==> config.mk <==
export PLATFORM = asap7
export DESIGN_NAME = ble_rx_packet_ctrl
export DESIGN_NICKNAME = d
export VERILOG_FILES = /design/src/rtl/ble_rx_packet_ctrl.sv
export SDC_FILE = /design/constraint.sdc
export NUM_CORES = 1
export LEC_CHECK = 0
export BUFFER_PORTS_ARGS = -buffer_cell BUFx2_ASAP7_75t_R
export CORE_AREA = 1 1 15.1 15.3
export CORNER = TC
export CTS_CLUSTER_SIZE = 16
export DETAILED_ROUTE_END_ITERATION = 8
export DIE_AREA = 0 0 16.1 16.3
export SLEW_MARGIN = 20
export SYNTH_ARGS = -nofsm -noshare
export SYNTH_HDL_FRONTEND = slang
export SYNTH_SLANG_ARGS = --single-unit
==> constraint.sdc <==
# times in ps, capacitances in fF
create_clock -name clk -period 619 [get_ports clk]
set_input_delay 30.95 -clock clk [delete_from_list [all_inputs] [get_ports clk]]
set_output_delay 30.95 -clock clk [all_outputs]
set_load 3 [all_outputs]
==> src/rtl/ble_rx_packet_ctrl.sv <==
// ble_rx_packet_ctrl: sequences the BLE receive datapath (reset, mode select)
// and frames the recovered bit stream into header/payload/CRC bytes.
// Optional feature macro: BLE_DEWHITEN_EN (dewhiten HEADER/PAYLOAD bits with
// the channel-seeded x^7+x^4+1 LFSR). Undefined: bits pass raw.
module ble_rx_packet_ctrl #(
  parameter logic [31:0] ACCESS_ADDR = 32'h8E89BED6,
  parameter int unsigned MAX_AA_ERR  = 1,
  parameter int unsigned RST_CYC     = 16,
  parameter int unsigned TIMEOUT_CYC = 64
) (
  input  logic       clk,
  input  logic       rst,
  input  logic       enable,
  input  logic [1:0] cfg_select,
  input  logic [5:0] chan_idx,
  input  logic       update,
  input  logic       value,
  output logic [1:0] dp_select,
  output logic       dp_rst,
  output logic [7:0] byte_data,
  output logic       byte_valid,
  input  logic       byte_ready,
  output logic       byte_last,
  output logic       pkt_done,
  output logic       pkt_err,
  output logic [2:0] state_dbg
);

  localparam logic [2:0] S_IDLE    = 3'd0;
  localparam logic [2:0] S_DPRST   = 3'd1;
  localparam logic [2:0] S_SEARCH  = 3'd2;
  localparam logic [2:0] S_HEADER  = 3'd3;
  localparam logic [2:0] S_PAYLOAD = 3'd4;
  localparam logic [2:0] S_DONE    = 3'd5;
  localparam logic [2:0] S_ABORT   = 3'd6;

  localparam int unsigned RW = $clog2(RST_CYC + 1);
  localparam int unsigned TW = $clog2(TIMEOUT_CYC + 1);
  localparam logic [RW-1:0] RST_LAST = RW'(RST_CYC - 1);
  localparam logic [TW-1:0] TMO_LAST = TW'(TIMEOUT_CYC - 1);

  logic [2:0]    state_q, state_d;
  logic          upd_q;
  logic [RW-1:0] rst_cnt_q, rst_cnt_d;
  logic [TW-1:0] tmo_q, tmo_d;
  logic [31:0]   win_q, win_d;
  logic [2:0]    bit_cnt_q, bit_cnt_d;
  logic [8:0]    byte_cnt_q, byte_cnt_d;
  logic [7:0]    len_q, len_d;
  logic [7:0]    sh_q, sh_d;
  logic [1:0]    dp_select_q, dp_select_d;
  logic          dp_rst_q, dp_rst_d;
  logic [7:0]    byte_data_q, byte_data_d;
  logic          byte_valid_q, byte_valid_d;
  logic          byte_last_q, byte_last_d;
  logic          pkt_done_q, pkt_done_d;
  logic          pkt_err_q, pkt_err_d;

  logic        bit_stb;
  logic        rx_bit;
  logic [31:0] win_next;
  logic [31:0] aa_diff;
  logic [5:0]  aa_err;
  logic        aa_hit;
  logic [7:0]  byte_next;
  logic        abort;

  assign bit_stb = update & ~upd_q;

`ifdef BLE_DEWHITEN_EN
  logic [6:0] lfsr_q, lfsr_d;
  assign rx_bit = value ^ lfsr_q[6];
`else
  logic unused_chan;
  assign unused_chan = ^chan_idx;
  assign rx_bit = value;
`endif

  // Sliding access-address window and its Hamming distance to ACCESS_ADDR
  always_comb begin
    win_next = {value, win_q[31:1]};
    aa_diff  = win_next ^ ACCESS_ADDR;
    aa_err   = '0;
    for (int unsigned i = 0; i < 32; i++) begin
      aa_err = aa_err + 6'(aa_diff[i]);
    end
    aa_hit    = (32'(aa_err) <= MAX_AA_ERR);
    byte_next = {rx_bit, sh_q[7:1]};
  end

  // Packet FSM, byte buffer handshake, timeout and datapath control
  always_comb begin
    state_d      = state_q;
    rst_cnt_d    = rst_cnt_q;
    tmo_d        = tmo_q;
    win_d        = win_q;
    bit_cnt_d    = bit_cnt_q;
    byte_cnt_d   = byte_cnt_q;
    len_d        = len_q;
    sh_d         = sh_q;
    dp_select_d  = dp_select_q;
    dp_rst_d     = dp_rst_q;
    byte_data_d  = byte_data_q;
    byte_valid_d = byte_valid_q;
    byte_last_d  = byte_last_q;
    pkt_done_d   = 1'b0;
    pkt_err_d    = 1'b0;
    abort        = 1'b0;
`ifdef BLE_DEWHITEN_EN
    lfsr_d       = lfsr_q;
`endif

    if (byte_valid_q && byte_ready) begin
      byte_valid_d = 1'b0;
      byte_last_d  = 1'b0;
    end

    case (state_q)
      S_IDLE: begin
        dp_rst_d = 1'b1;
        if (enable) begin
          dp_select_d = cfg_select;
          rst_cnt_d   = '0;
          state_d     = S_DPRST;
        end
      end
      S_DPRST: begin
        dp_rst_d  = 1'b1;
        rst_cnt_d = rst_cnt_q + RW'(1);
        if (rst_cnt_q == RST_LAST) begin
          dp_rst_d = 1'b0;
          state_d  = S_SEARCH;
        end
      end
      S_SEARCH: begin
        if (bit_stb) begin
          win_d = win_next;
          if (aa_hit) begin
            win_d      = '0;
            bit_cnt_d  = '0;
            byte_cnt_d = '0;
            tmo_d      = '0;
            state_d    = S_HEADER;
`ifdef BLE_DEWHITEN_EN
            lfsr_d     = {chan_idx, 1'b1};
`endif
          end
        end
      end
      S_HEADER, S_PAYLOAD: begin
        if (bit_stb) begin
          tmo_d     = '0;
          sh_d      = byte_next;
          bit_cnt_d = bit_cnt_q + 3'd1;
`ifdef BLE_DEWHITEN_EN
          lfsr_d    = {lfsr_q[5:0], lfsr_q[6] ^ lfsr_q[3]};
`endif
          if (bit_cnt_q == 3'd7) begin
            // A held byte not accepted this cycle would be overwritten
            if (byte_valid_q && !byte_ready) begin
              abort = 1'b1;
            end else begin
              byte_data_d  = byte_next;
              byte_valid_d = 1'b1;
              byte_cnt_d   = (byte_cnt_q == '1) ? byte_cnt_q : byte_cnt_q + 9'd1;
              if (state_q == S_HEADER && byte_cnt_q == 9'd1) begin
                len_d      = byte_next;
                byte_cnt_d = '0;
                state_d    = S_PAYLOAD;
              end else if (state_q == S_PAYLOAD &&
                           byte_cnt_q == {1'b0, len_q} + 9'd2) begin
                byte_last_d = 1'b1;
                state_d     = S_DONE;
              end
            end
          end
        end else if (tmo_q == TMO_LAST) begin
          abort = 1'b1;
        end else begin
          tmo_d = tmo_q + TW'(1);
        end
      end
      S_DONE: begin
        if (!byte_valid_q || byte_ready) begin
          pkt_done_d = 1'b1;
          state_d    = S_SEARCH;
        end
      end
      S_ABORT: begin
        dp_rst_d    = 1'b1;
        dp_select_d = cfg_select;
        rst_cnt_d   = '0;
        state_d     = S_DPRST;
      end
      default: state_d = S_IDLE;
    endcase

    if (abort) begin
      state_d      = S_ABORT;
      pkt_err_d    = 1'b1;
      byte_valid_d = 1'b0;
      byte_last_d  = 1'b0;
      win_d        = '0;
      dp_rst_d     = 1'b1;
    end

    // enable low overrides everything: quiet return to IDLE without pkt_err
    if (!enable) begin
      state_d      = S_IDLE;
      dp_rst_d     = 1'b1;
      byte_valid_d = 1'b0;
      byte_last_d  = 1'b0;
      pkt_done_d   = 1'b0;
      pkt_err_d    = 1'b0;
      win_d        = '0;
    end
  end

  // State and output registers
  always_ff @(posedge clk or negedge rst) begin
    if (!rst) begin
      state_q      <= S_IDLE;
      upd_q        <= 1'b0;
      rst_cnt_q    <= '0;
      tmo_q        <= '0;
      win_q        <= '0;
      bit_cnt_q    <= '0;
      byte_cnt_q   <= '0;
      len_q        <= '0;
      sh_q         <= '0;
      dp_select_q  <= '0;
      dp_rst_q     <= 1'b1;
      byte_data_q  <= '0;
      byte_valid_q <= 1'b0;
      byte_last_q  <= 1'b0;
      pkt_done_q   <= 1'b0;
      pkt_err_q    <= 1'b0;
    end else begin
      state_q      <= state_d;
      upd_q        <= update;
      rst_cnt_q    <= rst_cnt_d;
      tmo_q        <= tmo_d;
      win_q        <= win_d;
      bit_cnt_q    <= bit_cnt_d;
      byte_cnt_q   <= byte_cnt_d;
      len_q        <= len_d;
      sh_q         <= sh_d;
      dp_select_q  <= dp_select_d;
      dp_rst_q     <= dp_rst_d;
      byte_data_q  <= byte_data_d;
      byte_valid_q <= byte_valid_d;
      byte_last_q  <= byte_last_d;
      pkt_done_q   <= pkt_done_d;
      pkt_err_q    <= pkt_err_d;
    end
  end

`ifdef BLE_DEWHITEN_EN
  // Dewhitening LFSR register
  always_ff @(posedge clk or negedge rst) begin
    if (!rst) lfsr_q <= '0;
    else      lfsr_q <= lfsr_d;
  end
`endif

  assign dp_select  = dp_select_q;
  assign dp_rst     = dp_rst_q;
  assign byte_data  = byte_data_q;
  assign byte_valid = byte_valid_q;
  assign byte_last  = byte_last_q;
  assign pkt_done   = pkt_done_q;
  assign pkt_err    = pkt_err_q;
  assign state_dbg  = state_q;

endmodule

# Yosys cells after proc, flatten, opt, wreduce, memory -nomap -nowiden
# Cells that the tools add are included.
# W data, S select, Z words.
# word_totals
word_cells	179
ff_bits	91
inputBits	14
output_inout_bits	18
# op_classes
eq_ne	31
reduce_logical	23
n_bitwise	4
n_mux	68
add_sub_neg	36
magnitude_cmp	1
# op_table
operator	count
$mux W32	5
$add A6 B1 Y6	26
$mux W9	7
$mux W3	14
$mux W1	29
$mux W7	4
$ne A4 B4 Y1 const B	7
$not A18 Y18	1
$pmux W9 S2	1
$pmux W3 S5	1
$pmux W5 S3	1
$pmux W7 S2	1
$eq A3 B3 Y1 const B	4
$ne A2 B2 Y1 const B	6
$reduce_and A4 Y1	3
$add A8 B2 Y9 const B	1
$add A9 B1 Y9 const B	1
$eq A9 B1 Y1 const B	1
$eq A9 B9 Y1	1
$eq A9 B9 Y1 const B	1
$reduce_and A2 Y1	4
$reduce_and A8 Y1	1
$add A7 B1 Y7 const B	1
$eq A7 B6 Y1 const B	1
31 further kinds	41

# Longest topological paths before layout
# Gate-level depths: netlist of run 1.
# depth
ltp_word	38
ltp_mapped	17
ltp_nobuf	16

# Least setup slack after synthesis of run 1
# No wires, ideal clock.
# synth_path
path_type	register -> register
from	register win_q[17]
to	register tmo_q[1]
stages_incl_launch_ff	16
path_buffers	1
required_ps	600.1
period_less_slack_ps	681.2
setup_time_ps	18.9
t_arrival_ps	662.3
slack_ps	-62.2
cell_sequence	DFFASRHQNx1 INVx1 FAx1 FAx1 FAx1 FAx1 INVx1 FAx1 NOR2x1 OR4x1 OA31x2 OR4x1 BUFx3 OR3x2 OAI21x1 OA21x2
# synth_between
elab_chain_cells	20
# synth_lines
element	line	source
start, declared	46	logic [31:0] win_q, win_d;
start signal, assigned	243	win_q <= win_d;
$not A18 Y18 (no line)	--	
$add A6 B1 Y6 (16 in series)	85	aa_err = aa_err + 6'(aa_diff[i]);
$le A6 B1 Y1	87	aa_hit = (32'(aa_err) <= MAX_AA_ERR);
$ne A2 B2 Y1 (no line)	--	
$reduce_and A4 Y1 (no line)	--	
end signal, assigned	242	tmo_q <= tmo_d;
end, declared	45	logic [TW-1:0] tmo_q, tmo_d;
# Every way passes these cells.
# A chain may end at the register's enable or synchronous reset.

# Final worst setup path of run 1
# layout_path
from	register win_q[12]
to	register byte_cnt_q[4]
# layout_between
elab_chain_cells	25
# layout_lines
element	line	source
$not A18 Y18 (no line)	--	
$add A6 B1 Y6 (21 in series)	85	
$le A6 B1 Y1	87	
$ne A2 B2 Y1 (no line)	--	
$reduce_and A7 Y1 (no line)	--	
end signal, assigned	245	byte_cnt_q <= byte_cnt_d;
end, declared	48	logic [8:0] byte_cnt_q, byte_cnt_d;
# Every way passes these cells.

==> results of run 1 <==
## what timing repair did
action,4_1_cts,5_1_grt
endpoints found under the hold margin,52,1
endpoints found under the setup margin,21,52
setup buffers,4,6
gates cloned,0,4
resized for setup,5,15
hold buffers,12,1
pin swaps,5,23
## critical path: stages (launching register included)
cell and delay, ps:
DFFASRHQNx1 69, INVx1 19, FAx1 59, FAx1 73
FAx1 52, BUFx3 27, FAx1 39, INVx1 19
FAx1 41, BUFx3 26, NOR2x1 9, OR4x1 43
OA31x2 30, OR4x2 44, OR4x2 48, XOR2x2 34
OA21x2 21
## layer usage
layer	GRT usage (%)	up-vias	wire, um
M2	16.7	3112	599
M4	1.29	34	96
M1	-	2011	-
M7	0	-	0
M3	15.3	266	819
M6	0	0	0
M5	2.08	0	38
## registers in the layout, summed over array words and instances, names as in the netlist
name and cells:
byte_valid 1, len_q 8, tmo_q 7, byte_data 8
state_dbg 3, byte_cnt_q 9, pkt_done 1, dp_select 2
bit_cnt_q 3, rst_cnt_q 5, byte_last 1, dp_rst 1
win_q 31, upd_q 1, sh_q 7, pkt_err 1
## through the flow
| step | total power, W | area, um^2 |
|---|---|---|
| 6_report | 0.000453 | 91.8 |
| 4_1_cts | 0.000455 | 90.3 |
| 2_1_floorplan | 0.000326 | 82.3 |
| 3_3_place_gp | 0.000344 | 87.2 |
| 3_5_place_dp | 0.000347 | 87.2 |
| 5_1_grt | 0.000470 | 91.8 |
## layout by cell type (no fill, tap or decap), types with 17 or more instances in the layout
cell type    count
OAI21x1         17
AND2x2          19
INVx1           71
BUFx3           28
TIEHIx1         89
BUFx2           37
NAND2x1         28
NOR2x1          45
OA21x2          62
AOI21x1         20
AO21x1          25
FAx1            20
DFFASRHQNx1     89
OR3x1           46
## final timing paths
path                               from       endpoint  slack [ps]  cells past startpoint
setup / recovery              win_q[12]  byte_cnt_q[4]         -54                     16
hold / removal                      rst   bit_cnt_q[0]           8                      3
setup reg to reg              win_q[12]  byte_cnt_q[4]         -54                     16
hold reg to reg            bit_cnt_q[2]   bit_cnt_q[2]          60                      1
max in group asynchronous           rst       win_q[5]         492                      4
min in group clk             byte_ready      byte_last           9                      4
## logic make-up after synthesis
kind of cell	share of synthesized area, %
compound gates	19.0
xor+xnor	2.66
fa+ha+maj	5.38
buf+inv	7.37
flops	43.1
other cells	0.0558
simple gates	22.4
## final cells by class
type	count	area, um^2
Inverter	74	3.37
Clock inverter	4	0.321
Timing Repair Buffer	78	7.01
Tap cell	104	3.03
Clock buffer	11	1.30
Fill cell	995	105
Sequential cell	89	33.7
Multi-Input combinational cell	366	39.1
Tie cell	89	3.89
## power breakdown
part           total, W  switching, W  internal, W
clock          0.000100     0.0000589    0.0000412
combinational  0.000175     0.0000885    0.0000859
sequential     0.000179     0.0000357     0.000143
total          0.000453      0.000183     0.000270
==> impl_metrics.json, run 1 <==
{
  "vias": 5423,
  "syn_area_per_cell_um2": 0.140,
  "slew_violations": 0,
  "syn-cell-area_um2": 78.4,
  "async_flop_share_pct": 100,
  "cts-htree-levels": 3,
  "rsz0062_at_grt": "yes",
  "power_density_mw_per_mm2": 4940,
  "nets": 741,
  "vdd_ir_drop_max_mv": 1.42,
  "violations": "negative setup slack",
  "finalSetupViolCount": 52,
  "finalHoldViolCount": 0,
  "crit_type": "flip-flop to flip-flop",
  "ys_top_cells_by_count": "DFFASRHQNx1 (89), INVx1 (71), OA21x2 (62)",
  "synth.top_cells.by_area": "DFFASRHQNx1 (43%), OA21x2 (8.1%), FAx1 (5.2%), NOR2x1 (5.1%), OR3x1 (5.1%)",
  "synth_area_leader_cell": "DFFASRHQNx1",
  "wl_per_cell_um": 1.91,
  "relSlewSlack_pct": 29.4,
  "synth_top_area_share_pct": 43.1,
  "finalSetupTns_ps": -1425,
  "first_global_vias": 5074,
  "grt-ovfl-total": 0,
  "clk_latency_ps": 66,
  "start_util_pct": 39.7,
  "synth_cells": 558,
  "dp.final_hpwl_um": 1080,
  "tightestPinTransition_ps": 226,
  "drive_above_1_share_pct": 30.8,
  "drcViolationCount": 0,
  "grtUsageTotal_pct": 7.26,
  "die_w_um": 16.1,
  "ys_types": 42,
  "cts.clk_slew.worst_paths_ps": 27,
  "critPathLaunchType": "flip-flop",
  "core_area_um2": 197,
  "firstDrtPassIters": 4,
  "final_core_util_pct": 46.6,
  "setup_ws_ps": -54.4,
  "endpoint_kind": "flip-flop",
  "row_count": 52,
  "whs_ps": 7.99,
  "die_area_um2": 262,
  "drv_cap": 0,
  "ys_ff_latch": 89,
  "pre_cts_ws_ps": -56.8,
  "seq_area_frac_synth_pct": 43.1,
  "diodes": 0,
  "ant_nets": 0,
  "ys.flop_type": "DFFASRHQNx1",
  "io_buffers": 25,
  "finalCritPeriodShare_pct": 109,
  "synthMostInstantiatedCell": "DFFASRHQNx1",
  "wirelength_um": 1550,
  "crit_fanout": 3,
  "max_freq_mhz": 1480,
  "grt_max_degree": 46,
  "finalClockSkew_ps": 4.74,
  "cts-root-buf": "BUFx4",
  "tritoncts": "built",
  "grt_pass1_wl_um": 2480,
  "hp-class": "input pin to asynchronous set/reset pin",
  "final.min_clock_period_ps": 673,
  "required_ps": 668,
  "crit_arrival_ps": 722,
  "cts_buffer_depth": 2,
  "yosys_warnings": 1,
  "dp_cells": 773,
  "die_h_um": 16.3,
  "numCtsBuffers": 9,
  "status": "complete, but fails checks",
  "cts.sinks": 89,
  "io_pins": 32,
  "p_leak_nw": 75.3,
  "avgViaCountPerCell": 6.65,
  "syn_to_final_growth_pct": 17.2,
  "gp_congestion": 0.554,
  "fin_cells": 815,
  "drt-initial-drc-count": 109
}
Power figures use the tool's default switching activity.
==> run 2: changes to the inputs <==
GPL_TIMING_DRIVEN = 1   (was not set)
PLACE_DENSITY = 0.59   (was not set)
==> impl_metrics.json, run 2 (synthesized netlist as in run 1, its figures left out) <==
{
  "grtUsageTotal_pct": 7.25,
  "violations": "negative hold slack, negative setup slack",
  "tritoncts": "built",
  "cts.clk_slew.worst_paths_ps": 27,
  "drt-initial-drc-count": 117,
  "whs_ps": -1.94,
  "vdd_ir_drop_max_mv": 1.40,
  "cp_top_family": "adder cells",
  "r2r_slack_ps": -40,
  "clk_latency_ps": 66,
  "dp.final_hpwl_um": 1090,
  "wirelength_um": 1540,
  "setup_ws_ps": -40.3,
  "ant_nets": 0,
  "io_buffers": 25,
  "row_count": 52,
  "crit_fanout": 2,
  "grt-ovfl-total": 0,
  "cts-root-buf": "BUFx4",
  "power_density_mw_per_mm2": 5030,
  "tightestPinTransition_ps": 219,
  "max_freq_mhz": 1520,
  "firstDrtPassIters": 4,
  "top_regs": "win_q: 31 flops, byte_cnt_q: 9 flops",
  "multi_input_area_um2": 39.0,
  "crit_buf_inv": 4,
  "first_global_vias": 5037,
  "clkPwrFrac_pct": 24.8,
  "finalClockSkew_ps": 4.88,
  "drive_above_1_share_pct": 30.6,
  "die_h_um": 16.3,
  "largest_reg_flops": 31,
  "finalSetupTns_ps": -751,
  "wl_per_cell_um": 1.90,
  "swShare_pct": 39.5,
  "crit_type": "flip-flop to flip-flop",
  "crit_slowest_cell": "FAx1",
  "crit_arrival_ps": 709,
  "die_area_um2": 262,
  "nFillCells": 1010,
  "cts-htree-levels": 3,
  "cts.sinks": 89,
  "final_cell_mix": "DFFASRHQNx1 (89), TIEHIx1 (89), INVx1 (70)",
  "rsz0062_at_grt": "yes",
  "endpoint_kind": "flip-flop",
  "relSlewSlack_pct": 31.7,
  "drcViolationCount": 0,
  "postLayoutCellArea_um2": 91.6,
  "register_area_um2": 33.7,
  "hp-class": "input pin to asynchronous set/reset pin",
  "critPathLaunchType": "flip-flop",
  "slowest_delay_ps": 67,
  "finalHoldViolCount": 6,
  "die_w_um": 16.1,
  "start_util_pct": 39.7,
  "io_pins": 32,
  "required_ps": 668,
  "top_register": "win_q",
  "drv_cap": 0,
  "vias": 5387,
  "cts_buffer_depth": 2,
  "slew_violations": 0,
  "comb_power_share_pct": 36.4,
  "core_area_um2": 197,
  "seqPwrFrac_pct": 38.7,
  "p_leak_nw": 74.9,
  "dp_cells": 771,
  "p_int_w": 0.000279,
  "power_switching_w": 0.000182,
  "pre_cts_ws_ps": -42.9,
  "grt_max_degree": 54,
  "final.min_clock_period_ps": 659,
  "status": "complete, but fails checks",
  "dpl-instance-area_um2": 86.9,
  "gp_congestion": 0.546,
  "finalSetupViolCount": 44,
  "path_cells": "INVx1 > FAx1 > FAx1 > FAx1 > BUFx3 > FAx1 > INVx1 > FAx1 > BUFx3 > NOR2x1 > OR4x1 > OA31x2 > OR4x2 > OR4x2 > XOR2x2 > OA21x2",
  "avgViaCountPerCell": 6.63,
  "grt_pass1_wl_um": 2480,
  "numCtsBuffers": 9,
  "diodes": 0,
  "syn_to_final_growth_pct": 16.9,
  "finalCritPeriodShare_pct": 107,
  "path_common_cell": "FAx1",
  "fin_cells": 812,
  "nets": 737
}
==> run 2: per-layer routing <==
metal / vias up / global-route usage [%] / part of all wire [%] / routed length [um]
M4: 37 / 1.42 / 5.7 / 88
M2: 3113 / 16.6 / 40 / 612
M3: 234 / 15.3 / 53 / 810
M5: 0 / 1.92 / 1.9 / 29
M6: 0 / 0 / 0 / 0
M7: - / 0 / 0 / 0
M1: 2003 / - / - / -
==> run 2: timing repair <==
| item | CTS | global route |
|---|---|---|
| gates resized for setup | 1 | 16 |
| setup buffers | 4 | 7 |
| endpoints found under the setup margin | 19 | 52 |
| hold endpoints to repair | 60 | 1 |
| pin swaps | 4 | 20 |
| hold buffers | 10 | 1 |
| gates cloned | 0 | 3 |
==> run 2: worst register-to-register path, stage delays in order (launching register included) <==
cell,delay [ps]
DFFASRHQNx1,64
INVx1,19
FAx1,65
FAx1,67
FAx1,51
BUFx3,27
FAx1,39
INVx1,18
FAx1,39
BUFx3,26
NOR2x1,9
OR4x1,42
OA31x2,29
OR4x2,44
OR4x2,48
XOR2x2,35
OA21x2,21
==> run 2: path summary, 6_finish.rpt <==
| path | to | start | cells past startpoint |
|---|---|---|---|
| max in group asynchronous | byte_data[1] | rst | 3 |
| max reg2reg | byte_cnt_q[4] | win_q[10] | 16 |
| min | byte_data[7] | rst | 2 |
| max | byte_cnt_q[4] | win_q[10] | 16 |
| min in group clk | byte_last | byte_ready | 4 |
| min reg2reg | tmo_q[5] | tmo_q[5] | 1 |
==> run 2: area by class of cell <==
cell class	instances	share of cell area (%)
tie cells	89	4.25
inverters	74	3.69
repair buffers	74	7.12
multi-input cells	366	42.6
flip-flops and latches	89	36.8
well taps	104	3.31
clock buffers	14	1.94
clock inverters	2	0.207
==> run 2: per-stage QoR <==
| stage | utilization (%) | total power (W) |
|---|---|---|
| after floorplan | - | 0.000326 |
| after global placement | 44.1 | 0.000343 |
| after detailed placement | 44.1 | 0.000346 |
| after CTS | 45.7 | 0.000461 |
| after global routing | 46.5 | 0.000479 |
| final | 46.5 | 0.000461 |
==> run 2: power groups by stage <==
stage               Clock (W)  Combinational, W  Sequential [W]
finish               0.000114          0.000168        0.000179
global route         0.000122          0.000176        0.000181
CTS                  0.000117          0.000166        0.000179
detailed placement          0          0.000164        0.000182
global placement            0          0.000161        0.000182
floorplan                   0          0.000157        0.000169
==> run 3: changes to the inputs <==
CORE_AREA = 1 1 11.7 16.2   (was 1 1 15.1 15.3)
DIE_AREA = 0 0 12.7 17.2   (was 0 0 16.1 16.3)
PLACE_DENSITY = 0.74   (was 0.59)
==> impl_metrics.json, run 3 (synthesized netlist as in run 1, its figures left out) <==
{
  "status": "complete, but fails checks",
  "violations": "negative setup slack",
  "critPathLaunchType": "flip-flop",
  "core_area_um2": 161,
  "r2r_slack_ps": -66,
  "cts.sinks": 89,
  "wirelength_um": 1510,
  "grt-ovfl-total": 0,
  "tightestPinTransition_ps": 220,
  "syn_to_final_growth_pct": 17.5,
  "rsz0062_at_grt": "yes",
  "nFillCells": 804,
  "drcViolationCount": 0,
  "start_util_pct": 48.7,
  "hp-class": "input pin to flip-flop",
  "grtUsageTotal_pct": 8.33,
  "finalHoldViolCount": 0,
  "io_pins": 32,
  "cts.clk_slew.worst_paths_ps": 29,
  "postLayoutCellArea_um2": 92.1,
  "firstDrtPassIters": 4,
  "required_ps": 668,
  "dp.final_hpwl_um": 1080,
  "first_global_vias": 5089,
  "crit_arrival_ps": 734,
  "grt_pass1_wl_um": 2430,
  "die_h_um": 17.2,
  "final_cell_mix": "DFFASRHQNx1 (89), TIEHIx1 (89), INVx1 (70)",
  "finalSetupViolCount": 52,
  "dpl-instance-area_um2": 87.2,
  "finalClockSkew_ps": 5.54,
  "avgViaCountPerCell": 6.57,
  "gp_congestion": 0.580,
  "row_count": 56,
  "nets": 741,
  "wl_m2_um": 495,
  "ant_nets": 0,
  "wl_per_cell_um": 1.83,
  "cts-htree-levels": 3,
  "top_regs": "win_q: 31 flops, byte_cnt_q: 9 flops",
  "cts_buffer_depth": 2,
  "die_w_um": 12.7,
  "final_core_util_pct": 57.3,
  "drv_cap": 0,
  "vias": 5415,
  "wl_m3_um": 885,
  "tritoncts": "built",
  "drive_above_1_share_pct": 31.0,
  "relSlewSlack_pct": 31.2,
  "route.m4.wl_um": 101,
  "top_register": "win_q",
  "finalCritPeriodShare_pct": 111,
  "max_freq_mhz": 1460,
  "clk_latency_ps": 68,
  "setup_ws_ps": -66.4,
  "diodes": 0,
  "cts-root-buf": "BUFx4",
  "largest_reg_flops": 31,
  "crit_fanout": 3,
  "p_leak_nw": 74.7,
  "io_buffers": 25,
  "die_area_um2": 218,
  "endpoint_kind": "flip-flop",
  "slew_violations": 0,
  "grt_max_degree": 54,
  "power_density_mw_per_mm2": 4900,
  "crit_type": "flip-flop to flip-flop",
  "vdd_ir_drop_max_mv": 2.42,
  "drt-initial-drc-count": 113,
  "numCtsBuffers": 9,
  "final.min_clock_period_ps": 685
}
[run 3: cell types whose count changed in the layout (fill, tap and decap cells not counted), sizes merged]
cell	change
CKINVDC	+1
INV	+3
[run 3: power by group]
| part | switching (W) | internal [W] |
|---|---|---|
| Clock | 0.0000654 | 0.0000388 |
| Combinational | 0.0000869 | 0.0000815 |
| Sequential | 0.0000354 | 0.000143 |
| Total | 0.000188 | 0.000263 |
[run 3: final timing paths]
kind | from | endpoint | cells past startpoint
worst max-delay path | win_q[12] | byte_cnt_q[4] | 16
worst min register to register | bit_cnt_q[2] | bit_cnt_q[2] | 1
max in group asynchronous | rst | win_q[25] | 5
worst max register to register | win_q[12] | byte_cnt_q[4] | 16
min in group asynchronous | rst | dp_rst | 5
worst min-delay path | byte_ready | byte_last | 4
[run 3: worst max-delay path, cell delays in order (launching register included)]
cell and delay [ps]:
DFFASRHQNx1 69, INVx1 19, FAx1 67, FAx1 71
FAx1 53, BUFx3 28, FAx1 42, INVx1 21
FAx1 41, BUFx3 26, NOR2x1 9, OR4x1 45
OA31x2 29, OR4x2 44, OR4x2 48, XOR2x2 34
OA21x2 21
[run 3: layout make-up]
type / count / area, um^2 / area share [%]
timing repair buffer: 78 / 6.75 / 7.33
sequential: 89 / 33.7 / 36.6
tie: 89 / 3.89 / 4.23
clock inverter: 6 / 0.802 / 0.871
tap: 112 / 3.27 / 3.55
clock buffer: 10 / 1.12 / 1.22
inverter: 74 / 3.38 / 3.67
multi-input combinational: 366 / 39.1 / 42.5
[run 3: timing repair]
item / CTS / global route
pin swaps: 6 / 32
gates resized for setup: 1 / 16
gates cloned: 0 / 4
setup buffers: 3 / 7
setup endpoints to repair: 51 / 52
hold buffers: 15 / 0
endpoints found under the hold margin: 45 / 0
[run 3: metal layers]
metal | vias to the layer above | global-route usage, % | share of wire (%)
M1 | 2011 | - | -
M2 | 3076 | 17.8 | 33
M3 | 294 | 19.1 | 59
M4 | 34 | 1.36 | 6.7
M5 | 0 | 1.94 | 1.7
M6 | 0 | 0 | 0
M7 | - | 0 | 0
[run 3: metrics by stage]
step           hold slack (ps)  worst slack, ps  total power (W)  std cells  TNS (ps)
6_report                  8.91            -66.4         0.000451        824     -1707
5_1_grt                   7.22            -93.7         0.000465        824     -3205
4_1_cts                   7.44            -67.6         0.000449        813      -943
3_5_place_dp              39.7            -71.8         0.000344        779     -1075
3_3_place_gp              39.6            -48.0         0.000341        779      -478
2_1_floorplan             4.28            -57.6         0.000326        646      -606
